### src/rtl/mem_bus_arbiter_pkg.sv
// ============================================================================
// mem_bus_arbiter_pkg
// Shared definitions for the unified-memory arbiter: grant FSM state
// encoding, counter widths and a small state-decode helper.
// No ports (package).
// ============================================================================
package mem_bus_arbiter_pkg;

    // Width of the fetch anti-starvation counter (STARVE_MAX is at most 15).
    localparam int ARB_STARVE_W = 4;

    // Width of the transaction timeout counter (TIMEOUT is at most 255).
    localparam int ARB_TMO_W = 8;

    typedef enum logic [2:0] {
        ARB_IDLE   = 3'd0,
        ARB_BUSY_I = 3'd1,
        ARB_BUSY_D = 3'd2,
        ARB_DONE_I = 3'd3,
        ARB_DONE_D = 3'd4
    } arbState_e;

    function automatic logic isBusy(input arbState_e s);
        return (s == ARB_BUSY_I) || (s == ARB_BUSY_D);
    endfunction

endpackage

### src/rtl/mem_bus_arbiter_timeout.sv
// ============================================================================
// mem_bus_arbiter_timeout
// Counts BUSY cycles that pass without a memory acknowledge and flags the
// cycle in which the outstanding transaction has to be abandoned.
// Ports:
//   clk_i   clock, rising edge
//   rst_ni  asynchronous active-low reset
//   clr_i   restart the count (asserted on the grant cycle)
//   en_i    advance the count by one
//   hit_o   count has reached TIMEOUT-1
// ============================================================================
module mem_bus_arbiter_timeout
    import mem_bus_arbiter_pkg::*;
#(
    parameter int TIMEOUT = 255
) (
    input  logic clk_i,
    input  logic rst_ni,
    input  logic clr_i,
    input  logic en_i,
    output logic hit_o
);

    localparam logic [ARB_TMO_W-1:0] HIT_VAL = ARB_TMO_W'(TIMEOUT - 1);

    logic [ARB_TMO_W-1:0] cnt_q;
    logic [ARB_TMO_W-1:0] cnt_d;

    // Clear wins over enable so a new grant always starts from zero.
    always_comb begin
        cnt_d = cnt_q;
        if (clr_i) begin
            cnt_d = '0;
        end else if (en_i) begin
            cnt_d = cnt_q + ARB_TMO_W'(1);
        end
    end

    always_ff @(posedge clk_i or negedge rst_ni) begin
        if (!rst_ni) begin
            cnt_q <= '0;
        end else begin
            cnt_q <= cnt_d;
        end
    end

    assign hit_o = (cnt_q == HIT_VAL);

endmodule

### src/rtl/mem_bus_arbiter.sv
// ============================================================================
// mem_bus_arbiter
// Shares one single-port unified memory between the CPU fetch port (i_*) and
// the data port (d_*). One transaction is outstanding at a time; data has
// priority unless fetch has been passed over STARVE_MAX times in a row.
// Transactions that never receive m_ack are aborted after TIMEOUT BUSY cycles.
// Ports:
//   clk, rst (async, active-low)
//   i_req/i_addr -> i_rdata/i_ready        fetch port
//   d_req/d_wr/d_addr/d_wdata -> d_rdata/d_ready   data port
//   m_req/m_wr/m_addr/m_wdata, m_rdata/m_ack       memory side
//   stall  combinational core stall
//   err    one-cycle pulse, together with ready, on a timeout abort
// ============================================================================
module mem_bus_arbiter
    import mem_bus_arbiter_pkg::*;
#(
    parameter int ADDR_W     = 32,
    parameter int DATA_W     = 32,
    parameter int STARVE_MAX = 3,
    parameter int TIMEOUT    = 255
) (
    input  logic              clk,
    input  logic              rst,
    input  logic              i_req,
    input  logic [ADDR_W-1:0] i_addr,
    output logic [DATA_W-1:0] i_rdata,
    output logic              i_ready,
    input  logic              d_req,
    input  logic              d_wr,
    input  logic [ADDR_W-1:0] d_addr,
    input  logic [DATA_W-1:0] d_wdata,
    output logic [DATA_W-1:0] d_rdata,
    output logic              d_ready,
    output logic              m_req,
    output logic              m_wr,
    output logic [ADDR_W-1:0] m_addr,
    output logic [DATA_W-1:0] m_wdata,
    input  logic [DATA_W-1:0] m_rdata,
    input  logic              m_ack,
    output logic              stall,
    output logic              err
);

    localparam logic [ARB_STARVE_W-1:0] STARVE_LIM = ARB_STARVE_W'(STARVE_MAX);

    arbState_e state_q;
    arbState_e state_d;

    logic [ADDR_W-1:0]       mAddr_q;
    logic [ADDR_W-1:0]       mAddr_d;
    logic                    mWr_q;
    logic                    mWr_d;
    logic [DATA_W-1:0]       mWdata_q;
    logic [DATA_W-1:0]       mWdata_d;
    logic [DATA_W-1:0]       rdata_q;
    logic [DATA_W-1:0]       rdata_d;
    logic                    abort_q;
    logic                    abort_d;
    logic [ARB_STARVE_W-1:0] starveCnt_q;
    logic [ARB_STARVE_W-1:0] starveCnt_d;

    logic idle;
    logic busy;
    logic grantD;
    logic grantI;
    logic tmoHit;

    assign idle = (state_q == ARB_IDLE);
    assign busy = isBusy(state_q);

    // Data wins unless fetch is also waiting and has already been passed over
    // STARVE_MAX times; fetch takes every IDLE cycle that data does not.
    assign grantD = idle && d_req && ((starveCnt_q < STARVE_LIM) || !i_req);
    assign grantI = idle && i_req && !grantD;

    mem_bus_arbiter_timeout #(
        .TIMEOUT (TIMEOUT)
    ) u_timeout (
        .clk_i  (clk),
        .rst_ni (rst),
        .clr_i  (grantD || grantI),
        .en_i   (busy && !m_ack),
        .hit_o  (tmoHit)
    );

    // FSM state register.
    always_ff @(posedge clk or negedge rst) begin
        if (!rst) begin
            state_q <= ARB_IDLE;
        end else begin
            state_q <= state_d;
        end
    end

    // FSM next state: an ack or a timeout both end the BUSY phase, so the
    // requester always sees a ready pulse.
    always_comb begin
        state_d = state_q;
        unique case (state_q)
            ARB_IDLE: begin
                if (grantD) begin
                    state_d = ARB_BUSY_D;
                end else if (grantI) begin
                    state_d = ARB_BUSY_I;
                end
            end
            ARB_BUSY_I: begin
                if (m_ack || tmoHit) begin
                    state_d = ARB_DONE_I;
                end
            end
            ARB_BUSY_D: begin
                if (m_ack || tmoHit) begin
                    state_d = ARB_DONE_D;
                end
            end
            ARB_DONE_I, ARB_DONE_D: begin
                state_d = ARB_IDLE;
            end
            default: begin
                state_d = ARB_IDLE;
            end
        endcase
    end

    // FSM outputs decoded from the state alone.
    always_comb begin
        m_req   = 1'b0;
        i_ready = 1'b0;
        d_ready = 1'b0;
        unique case (state_q)
            ARB_BUSY_I, ARB_BUSY_D: m_req   = 1'b1;
            ARB_DONE_I:             i_ready = 1'b1;
            ARB_DONE_D:             d_ready = 1'b1;
            default: begin
            end
        endcase
    end

    // Request latch, response capture and starvation bookkeeping. Reads of a
    // write and aborted transactions both return zero.
    always_comb begin
        mAddr_d     = mAddr_q;
        mWr_d       = mWr_q;
        mWdata_d    = mWdata_q;
        rdata_d     = rdata_q;
        abort_d     = abort_q;
        starveCnt_d = starveCnt_q;
        if (grantD) begin
            mAddr_d  = d_addr;
            mWr_d    = d_wr;
            mWdata_d = d_wdata;
            rdata_d  = '0;
            abort_d  = 1'b0;
            if (i_req && (starveCnt_q < STARVE_LIM)) begin
                starveCnt_d = starveCnt_q + ARB_STARVE_W'(1);
            end
        end else if (grantI) begin
            mAddr_d     = i_addr;
            mWr_d       = 1'b0;
            mWdata_d    = '0;
            rdata_d     = '0;
            abort_d     = 1'b0;
            starveCnt_d = '0;
        end else if (busy) begin
            if (m_ack) begin
                rdata_d = mWr_q ? '0 : m_rdata;
                abort_d = 1'b0;
            end else if (tmoHit) begin
                rdata_d = '0;
                abort_d = 1'b1;
            end
        end
    end

    always_ff @(posedge clk or negedge rst) begin
        if (!rst) begin
            mAddr_q     <= '0;
            mWr_q       <= 1'b0;
            mWdata_q    <= '0;
            rdata_q     <= '0;
            abort_q     <= 1'b0;
            starveCnt_q <= '0;
        end else begin
            mAddr_q     <= mAddr_d;
            mWr_q       <= mWr_d;
            mWdata_q    <= mWdata_d;
            rdata_q     <= rdata_d;
            abort_q     <= abort_d;
            starveCnt_q <= starveCnt_d;
        end
    end

    assign m_wr    = m_req && mWr_q;
    assign m_addr  = mAddr_q;
    assign m_wdata = mWdata_q;
    assign i_rdata = i_ready ? rdata_q : '0;
    assign d_rdata = d_ready ? rdata_q : '0;
    assign err     = (i_ready || d_ready) && abort_q;
    assign stall   = (i_req && !i_ready) || (d_req && !d_ready);

endmodule
### config.mk
export PLATFORM = asap7
export DESIGN_NAME = mem_bus_arbiter
export DESIGN_NICKNAME = d
export VERILOG_FILES = /design/src/rtl/mem_bus_arbiter_pkg.sv /design/src/rtl/mem_bus_arbiter_timeout.sv /design/src/rtl/mem_bus_arbiter.sv
export SDC_FILE = /design/constraint.sdc
export NUM_CORES = 1
export LEC_CHECK = 0
export ABC_CLOCK_PERIOD_IN_PS = 795
export BUFFER_PORTS_ARGS = -buffer_cell BUFx2_ASAP7_75t_R
export CORE_MARGIN = 2
export CORE_UTILIZATION = 40
export CORNER = WC
export CTS_CLUSTER_DIAMETER = 5
export DETAILED_ROUTE_END_ITERATION = 6
export PLACE_DENSITY = 0.79
export SYNTH_ARGS = -nofsm -noshare
export SYNTH_HDL_FRONTEND = slang
export SYNTH_HIERARCHICAL = 1
export SYNTH_MINIMUM_KEEP_SIZE = 0
export SYNTH_SLANG_ARGS = --single-unit
### constraint.sdc
# times in ps, capacitances in fF
create_clock -name clk -period 795 [get_ports clk]
set_input_delay 119.25 -clock clk [delete_from_list [all_inputs] [get_ports clk]]
set_output_delay 119.25 -clock clk [all_outputs]
set_load 2 [all_outputs]
==> metrics.txt, run 1 <==
PwrDens=slightly above 6000 nW/um2; CP cell instances=INVx1 -> OR3x1 -> BUFx3 -> NOR2x1 -> BUFx2; H-tree levels=4; gr ovfl total=0; Final nets=1087; Inserted Diodes=0; Critical Path AT=around 530 ps; FF-to-FF End=rdata_q[1]$_DFFE_PN0P_; Slew HR=26.4%; clock sinks=approximately 110; Mean Syn Cell Area=0.140 um2; Port-buffer cells=267; kind of critical path=reg -> out; max-cap viol count=0; die height=18.7 um; PostCTS Resize Cnt=0; flops & latches, synth=roughly 110; CORE AREA=209 um2; Clock Latency Late Sink=121 ps; Core Rows=53; reg-to-reg startpoint=u_timeout/cnt_q[4]$_DFFE_PN0P_; RSZ-0062 raised after global routing=false; worst min path class=in -> async; post-route clock period utilization=82.1%; worst path bufs/invs=3; largest net degree at the start of global routing=73; Slowest cell on crit path=DFFASRHQNx1; hpwl dp=between 1500 and 2000 um; CP delay by family, top=buffers and inverters; setup TNS=0 ps; Yosys top cell by area=DFFASRHQNx1; sequential fraction of the synthesis area=49.6%; pin slew with the least headroom to its limit=235 ps; worst r2r path cells=6; Post-route DRC=0; Clock Tree Buf Depth=2; crit end category=output pin; first-pass GRT wire length=about 3400 um; Initial Util=41.3%; final instance area=114 um2; Post-synth top cells=134 x INVx1, 113 x DFFASRHQNx1, 110 x NOR2x1; postcts setup bufs=0; Area after DPL=108 um2; Pleak=1120 nW; most common cell in the netlist=INVx1; vias in the first global route=5999; final hold vios=0; drt total wl=around 2300 um; Reg2Reg Setup Slack=between 200 and 250 ps; FF/Latch Area=42.8 um2; Slew Limit Fails=0; P&R area growth vs syn=31.7%; Max stage delay on crit path=~130 ps; clk_skew=7.56 ps; fin crit period=652 ps; Final ANT Viol Nets=0; Ports=268; DIE AREA=350 um2; starting DRC count in detailed routing=139; Total GRT Usage=7.60%; Synth Warn #=33; Syn Std Cell Area=between 80 and 90 um2; endpoints failing setup=0; multi-input logic area=31.4 um2; CTS tree=done; vias after detailed routing=6604; drt first pass iters=4; Avg WL per Cell=approximately 2.1 um; fmax=1530 MHz; Cells after Synth=~600; Req. time, crit path=between 600 and 700 ps; Clock Tree Root=BUFx4; CTS buffer count=17; ranking of synthesized cells by area=DFFASRHQNx1 50%, NOR2x1 11%, INVx1 6.8%; ys flop type=DFFASRHQNx1; fillers=1071; CP startpoint kind=flip-flop; clock-pin transition on the worst setup and hold timing paths=21 ps; status=finished, final reports clean; Core Util, Final=54.3%; post-cts hold buffer count=0; share of cells above drive strength 1=37.5%; Synth cell types=33; GPL Wtd Cong=between 0.5 and 0.6; Post-synth ARST share=100%; drt via density=6.16; die extent in x=18.7 um; share of Yosys cell area claimed by the top area cell type=49.6%; CP max FO=34; peak supply drop=around 1800 uV
-- power breakdown --
part           switching [W]  leakage (nW)  internal (W)
logic               0.000167           765      0.000136
registers          0.0000337           248      0.000196
clock network      0.0000545           105     0.0000992
-- metrics by stage --
stage / hold WS (ps) / setup WS, ps / std cells / total power [W]
3_3_place_gp: 85.2 / 227 / 1040 / 0.000535
6_report: 22.8 / 143 / 1072 / 0.000688
5_1_grt: 17.7 / 112 / 1072 / 0.000715
4_1_cts: 22.7 / 136 / 1072 / 0.000692
2_1_floorplan: 81.2 / 245 / 726 / 0.000489
3_5_place_dp: 85.6 / 222 / 1040 / 0.000538
-- layout make-up --
| cell class | instances | area share (%) |
|---|---|---|
| flip-flops and latches | 113 | 37.6 |
| multi-input cells | 299 | 27.6 |
| repair buffers | 274 | 17.8 |
| inverters | 135 | 5.24 |
| tie cells | 113 | 4.34 |
| clock buffers | 26 | 4.24 |
| well taps | 106 | 2.72 |
| clock inverters | 6 | 0.436 |
-- layout by cell type, fill, tap and decap left out --
master and count:
BUFx2 269, INVx1 134, DFFASRHQNx1 113, TIEHIx1 113, NOR2x1 110, AO22x1 34
AO21x1 34, OA22x2 32, AO32x1 26, BUFx10 19, AND3x1 15, OA21x2 9
OR3x1 5, NAND2x1 5, AND2x2 4, BUFx8 4, OA211x2 3, INVx3 3
BUFx5 3, BUFx3 3, OR4x1 3, OR5x1 3, XOR2x2 3, INVx5 2
AOI21x1 2, AND4x1 2, OAI21x1 2, INVx4 2, XOR2x1 1, NOR2x2 1
AOI22x1 1, AOI221x1 1, BUFx4 1, BUFx6f 1, XNOR2x2 1, OR2x2 1
AND2x4 1
-- worst reg2reg max path: cells and delay by family (launching register included) --
family,cells,stage delay (ps)
and+or+nand+nor,3,251
AOI/OAI and AO/OA,2,179
DFF,1,110
buffers and inverters,1,29
-- cells by family after synthesis --
kind of cell / Yosys count / share of synthesized area [%]
flip-flops: 113 / 49.6
AND/OR/NAND/NOR: 150 / 15.5
XOR/XNOR: 5 / 0.945
other: 2 / 0.101
AO/OA/AOI/OAI: 144 / 19.9
buffers and inverters: 201 / 13.9
-- flip-flops by register name (all words and copies together) (netlist names) --
name and flops:
u_timeout/cnt_q 8, abort_q 1, rdata_q 32, m_wdata 32, mWr_q 1, m_addr 32
starveCnt_q 4, state_q 3
-- worst max-delay path by stage --
stage / from / to / slack, ps / cells past startpoint
2_1_floorplan: state_q[1]$_DFFE_PN0P_ / u_timeout/cnt_q[4]$_DFFE_PN0P_ / 245 / 9
3_3_place_gp: i_req / u_timeout/cnt_q[4]$_DFFE_PN0P_ / 227 / 8
3_5_place_dp: i_req / u_timeout/cnt_q[4]$_DFFE_PN0P_ / 222 / 8
4_1_cts: state_q[0]$_DFFE_PN0P_ / d_rdata[24] / 136 / 5
5_1_grt: state_q[0]$_DFFE_PN0P_ / d_rdata[24] / 112 / 5
6_report: state_q[0]$_DFFE_PN0P_ / d_rdata[24] / 143 / 5
-- routing by layer --
layer	vias up	routed length, um	GRT usage (%)
M7	-	0	0
M6	0	0	0
M5	2	106	2.60
M4	109	492	7.38
M3	538	857	11.8
M2	3434	802	16.5
M1	2521	-	-
(Power assumes the default switching activity.)
==> run 2, diff against run 1 <==
Settings changed: ABC_CLOCK_PERIOD_IN_PS 795 to 646.
Clock period 795 ps to 646 ps, I/O delays scaled along.
==> metrics.txt, run 2 (synthesis gave the netlist of run 1 again) <==
GPL Wtd Cong=0.553 (was 0.556); worst min path class=in -> async (unchanged); final hold vios=1 (was 0); Inserted Diodes=0 (unchanged); drt via density=6.20 (was 6.16); Final nets=1123 (was 1087); fmax=1620 MHz; first-pass GRT wire length=3400 um (was 3370 um); P&R area growth vs syn=34.7% (was 31.7%); commonest non-fill, non-tap cells in the layout=306 x BUFx2, 134 x INVx1, 113 x DFFASRHQNx1, 113 x TIEHIx1, 110 x NOR2x1 (was 269 x BUFx2, 134 x INVx1, 113 x DFFASRHQNx1, 113 x TIEHIx1, 110 x NOR2x1); die extent in x=18.7 um (unchanged); max-cap viol count=0 (unchanged); setup TNS=0 ps (unchanged); DIE AREA=350 um2 (unchanged); Port-buffer cells=267 (unchanged); worst hold margin=-0.136 ps (was 22.8 ps); clock sinks=113 (unchanged); Core Rows=53 (unchanged); Ports=268 (unchanged); pin slew with the least headroom to its limit=286 ps (was 235 ps); status=finished with violations (was finished, final reports clean); sw power=0.000319 W (was 0.000256 W); Post-route DRC=0 (unchanged); Final ANT Viol Nets=0 (unchanged); Clock Latency Late Sink=121 ps (about the same); power share of the clock group=22.1% (was 22.4%); clk_skew=6.81 ps (was 7.56 ps); drt first pass iters=4 (unchanged); peak supply drop=3430 uV (was 1830 uV); worst r2r path cells=6 (unchanged); reg-to-reg startpoint=u_timeout/cnt_q[2]$_DFFE_PN0P_ (was u_timeout/cnt_q[4]$_DFFE_PN0P_); CP max FO=34 (unchanged); largest net degree at the start of global routing=81 (was 73); vias after detailed routing=6865 (was 6604); Internal Pwr Total=0.000533 W (was 0.000431 W); Core Util, Final=55.6% (was 54.3%); CP startpoint kind=flip-flop (unchanged); Slew Limit Fails=0 (unchanged); vias in the first global route=6212 (was 5999); CTS tree=done (unchanged); Critical Path AT=519 ps (was 533 ps); PostCTS Resize Cnt=0 (unchanged); endpoints failing setup=0 (unchanged); Combinational Power Share=44.8% (was 44.2%); gr ovfl total=0 (unchanged); H-tree levels=4 (unchanged); failing checks=negative hold slack; Reg2Reg Setup Slack=89 ps (was 213 ps); Clock Tree Buf Depth=2 (unchanged); Req. time, crit path=549 ps (was 676 ps); starting DRC count in detailed routing=186 (was 139); die height=18.7 um (unchanged); Clock Tree Root=BUFx4 (unchanged); Switching Fraction=37.4% (was 37.2%); Initial Util=41.3% (unchanged); CORE AREA=209 um2 (unchanged); clock-pin transition on the worst setup and hold timing paths=22 ps (was 21 ps); RSZ-0062 raised after global routing=false (unchanged); post-route clock period utilization=95.4%; commonest non-fill, non-tap cell in the layout=BUFx2 (unchanged); Slew HR=10.6% (was 26.4%); fin crit period=about 600 ps; CTS buffer count=17 (unchanged); drt total wl=2330 um (was 2260 um); hpwl dp=1780 um (was 1740 um); Total GRT Usage=7.73% (was 7.60%); share of cells above drive strength 1=39.7% (was 37.5%); kind of critical path=reg -> out (unchanged); Avg WL per Cell=2.10 um (was 2.11 um); Sequential Power Share=33.1% (was 33.5%); PwrDens=7320 nW/um2 (was 6050 nW/um2); crit end category=output pin (unchanged); Pleak=1150 nW (was 1120 nW); FF-to-FF End=rdata_q[5]$_DFFE_PN0P_ (was rdata_q[1]$_DFFE_PN0P_); fillers=1097 (was 1071)
## run 2: critical path: stages, from the launching register on
cell and delay, ps:
DFFASRHQNx1 96, BUFx2 55, INVx1 19, OR3x1 29
BUFx3 96, NOR2x1 41, BUFx2 44
## run 2: metal layers
| metal | wire length, um | GRT usage [%] | vias to the layer above |
|---|---|---|---|
| M2 | 785 | 15.9 | 3571 |
| M1 | - | - | 2592 |
| M6 | 0 | 0 | 0 |
| M4 | 499 | 7.68 | 124 |
| M7 | 0 | 0 | - |
| M3 | 908 | 12.1 | 576 |
| M5 | 133 | 3.30 | 2 |
## run 2: repair_timing
item                                   4_1_cts  5_1_grt
setup endpoints to repair                    0        0
endpoints found under the hold margin        3       31
setup buffers                                0        0
hold buffers                                 3       31
## run 2: final cells by class
type | instances | area [um2] | share of cell area, %
tie | 113 | 4.94 | 4.25
clock inverter | 6 | 0.496 | 0.426
sequential | 113 | 42.8 | 36.8
timing repair buffer | 310 | 22.9 | 19.7
inverter | 135 | 5.96 | 5.12
clock buffer | 25 | 4.71 | 4.05
tap | 106 | 3.09 | 2.66
multi-input combinational | 299 | 31.4 | 27.0
## run 2: how the worst max path moves through the flow
stage	from	end	slack, ps	depth (start not counted)
after global routing	state_q[2]$_DFFE_PN0P_	i_rdata[16]	1	6
after floorplan	state_q[1]$_DFFE_PN0P_	u_timeout/cnt_q[4]$_DFFE_PN0P_	96	9
after CTS	state_q[2]$_DFFE_PN0P_	i_rdata[30]	26	6
after detailed placement	state_q[0]$_DFFE_PN0P_	u_timeout/cnt_q[4]$_DFFE_PN0P_	97	7
after global placement	i_req	u_timeout/cnt_q[4]$_DFFE_PN0P_	99	8
final	state_q[2]$_DFFE_PN0P_	i_rdata[4]	30	6
## run 2: stage by stage
step / setup WS (ps) / std cells / area (um2) / power (W)
2_1_floorplan: 96.1 / 726 / 91.3 / 0.000601
3_3_place_gp: 99.0 / 1042 / 109 / 0.000660
3_5_place_dp: 97.1 / 1042 / 109 / 0.000665
4_1_cts: 25.9 / 1076 / 114 / 0.000853
5_1_grt: 1.09 / 1107 / 116 / 0.000886
6_report: 30.0 / 1107 / 116 / 0.000852
## run 2: power groups by stage
stage	combinational [W]	sequential, W	clock, W
6_report	0.000382	0.000282	0.000188
5_1_grt	0.000402	0.000286	0.000197
4_1_cts	0.000381	0.000283	0.000190
3_5_place_dp	0.000379	0.000285	0
3_3_place_gp	0.000376	0.000284	0
2_1_floorplan	0.000323	0.000278	0
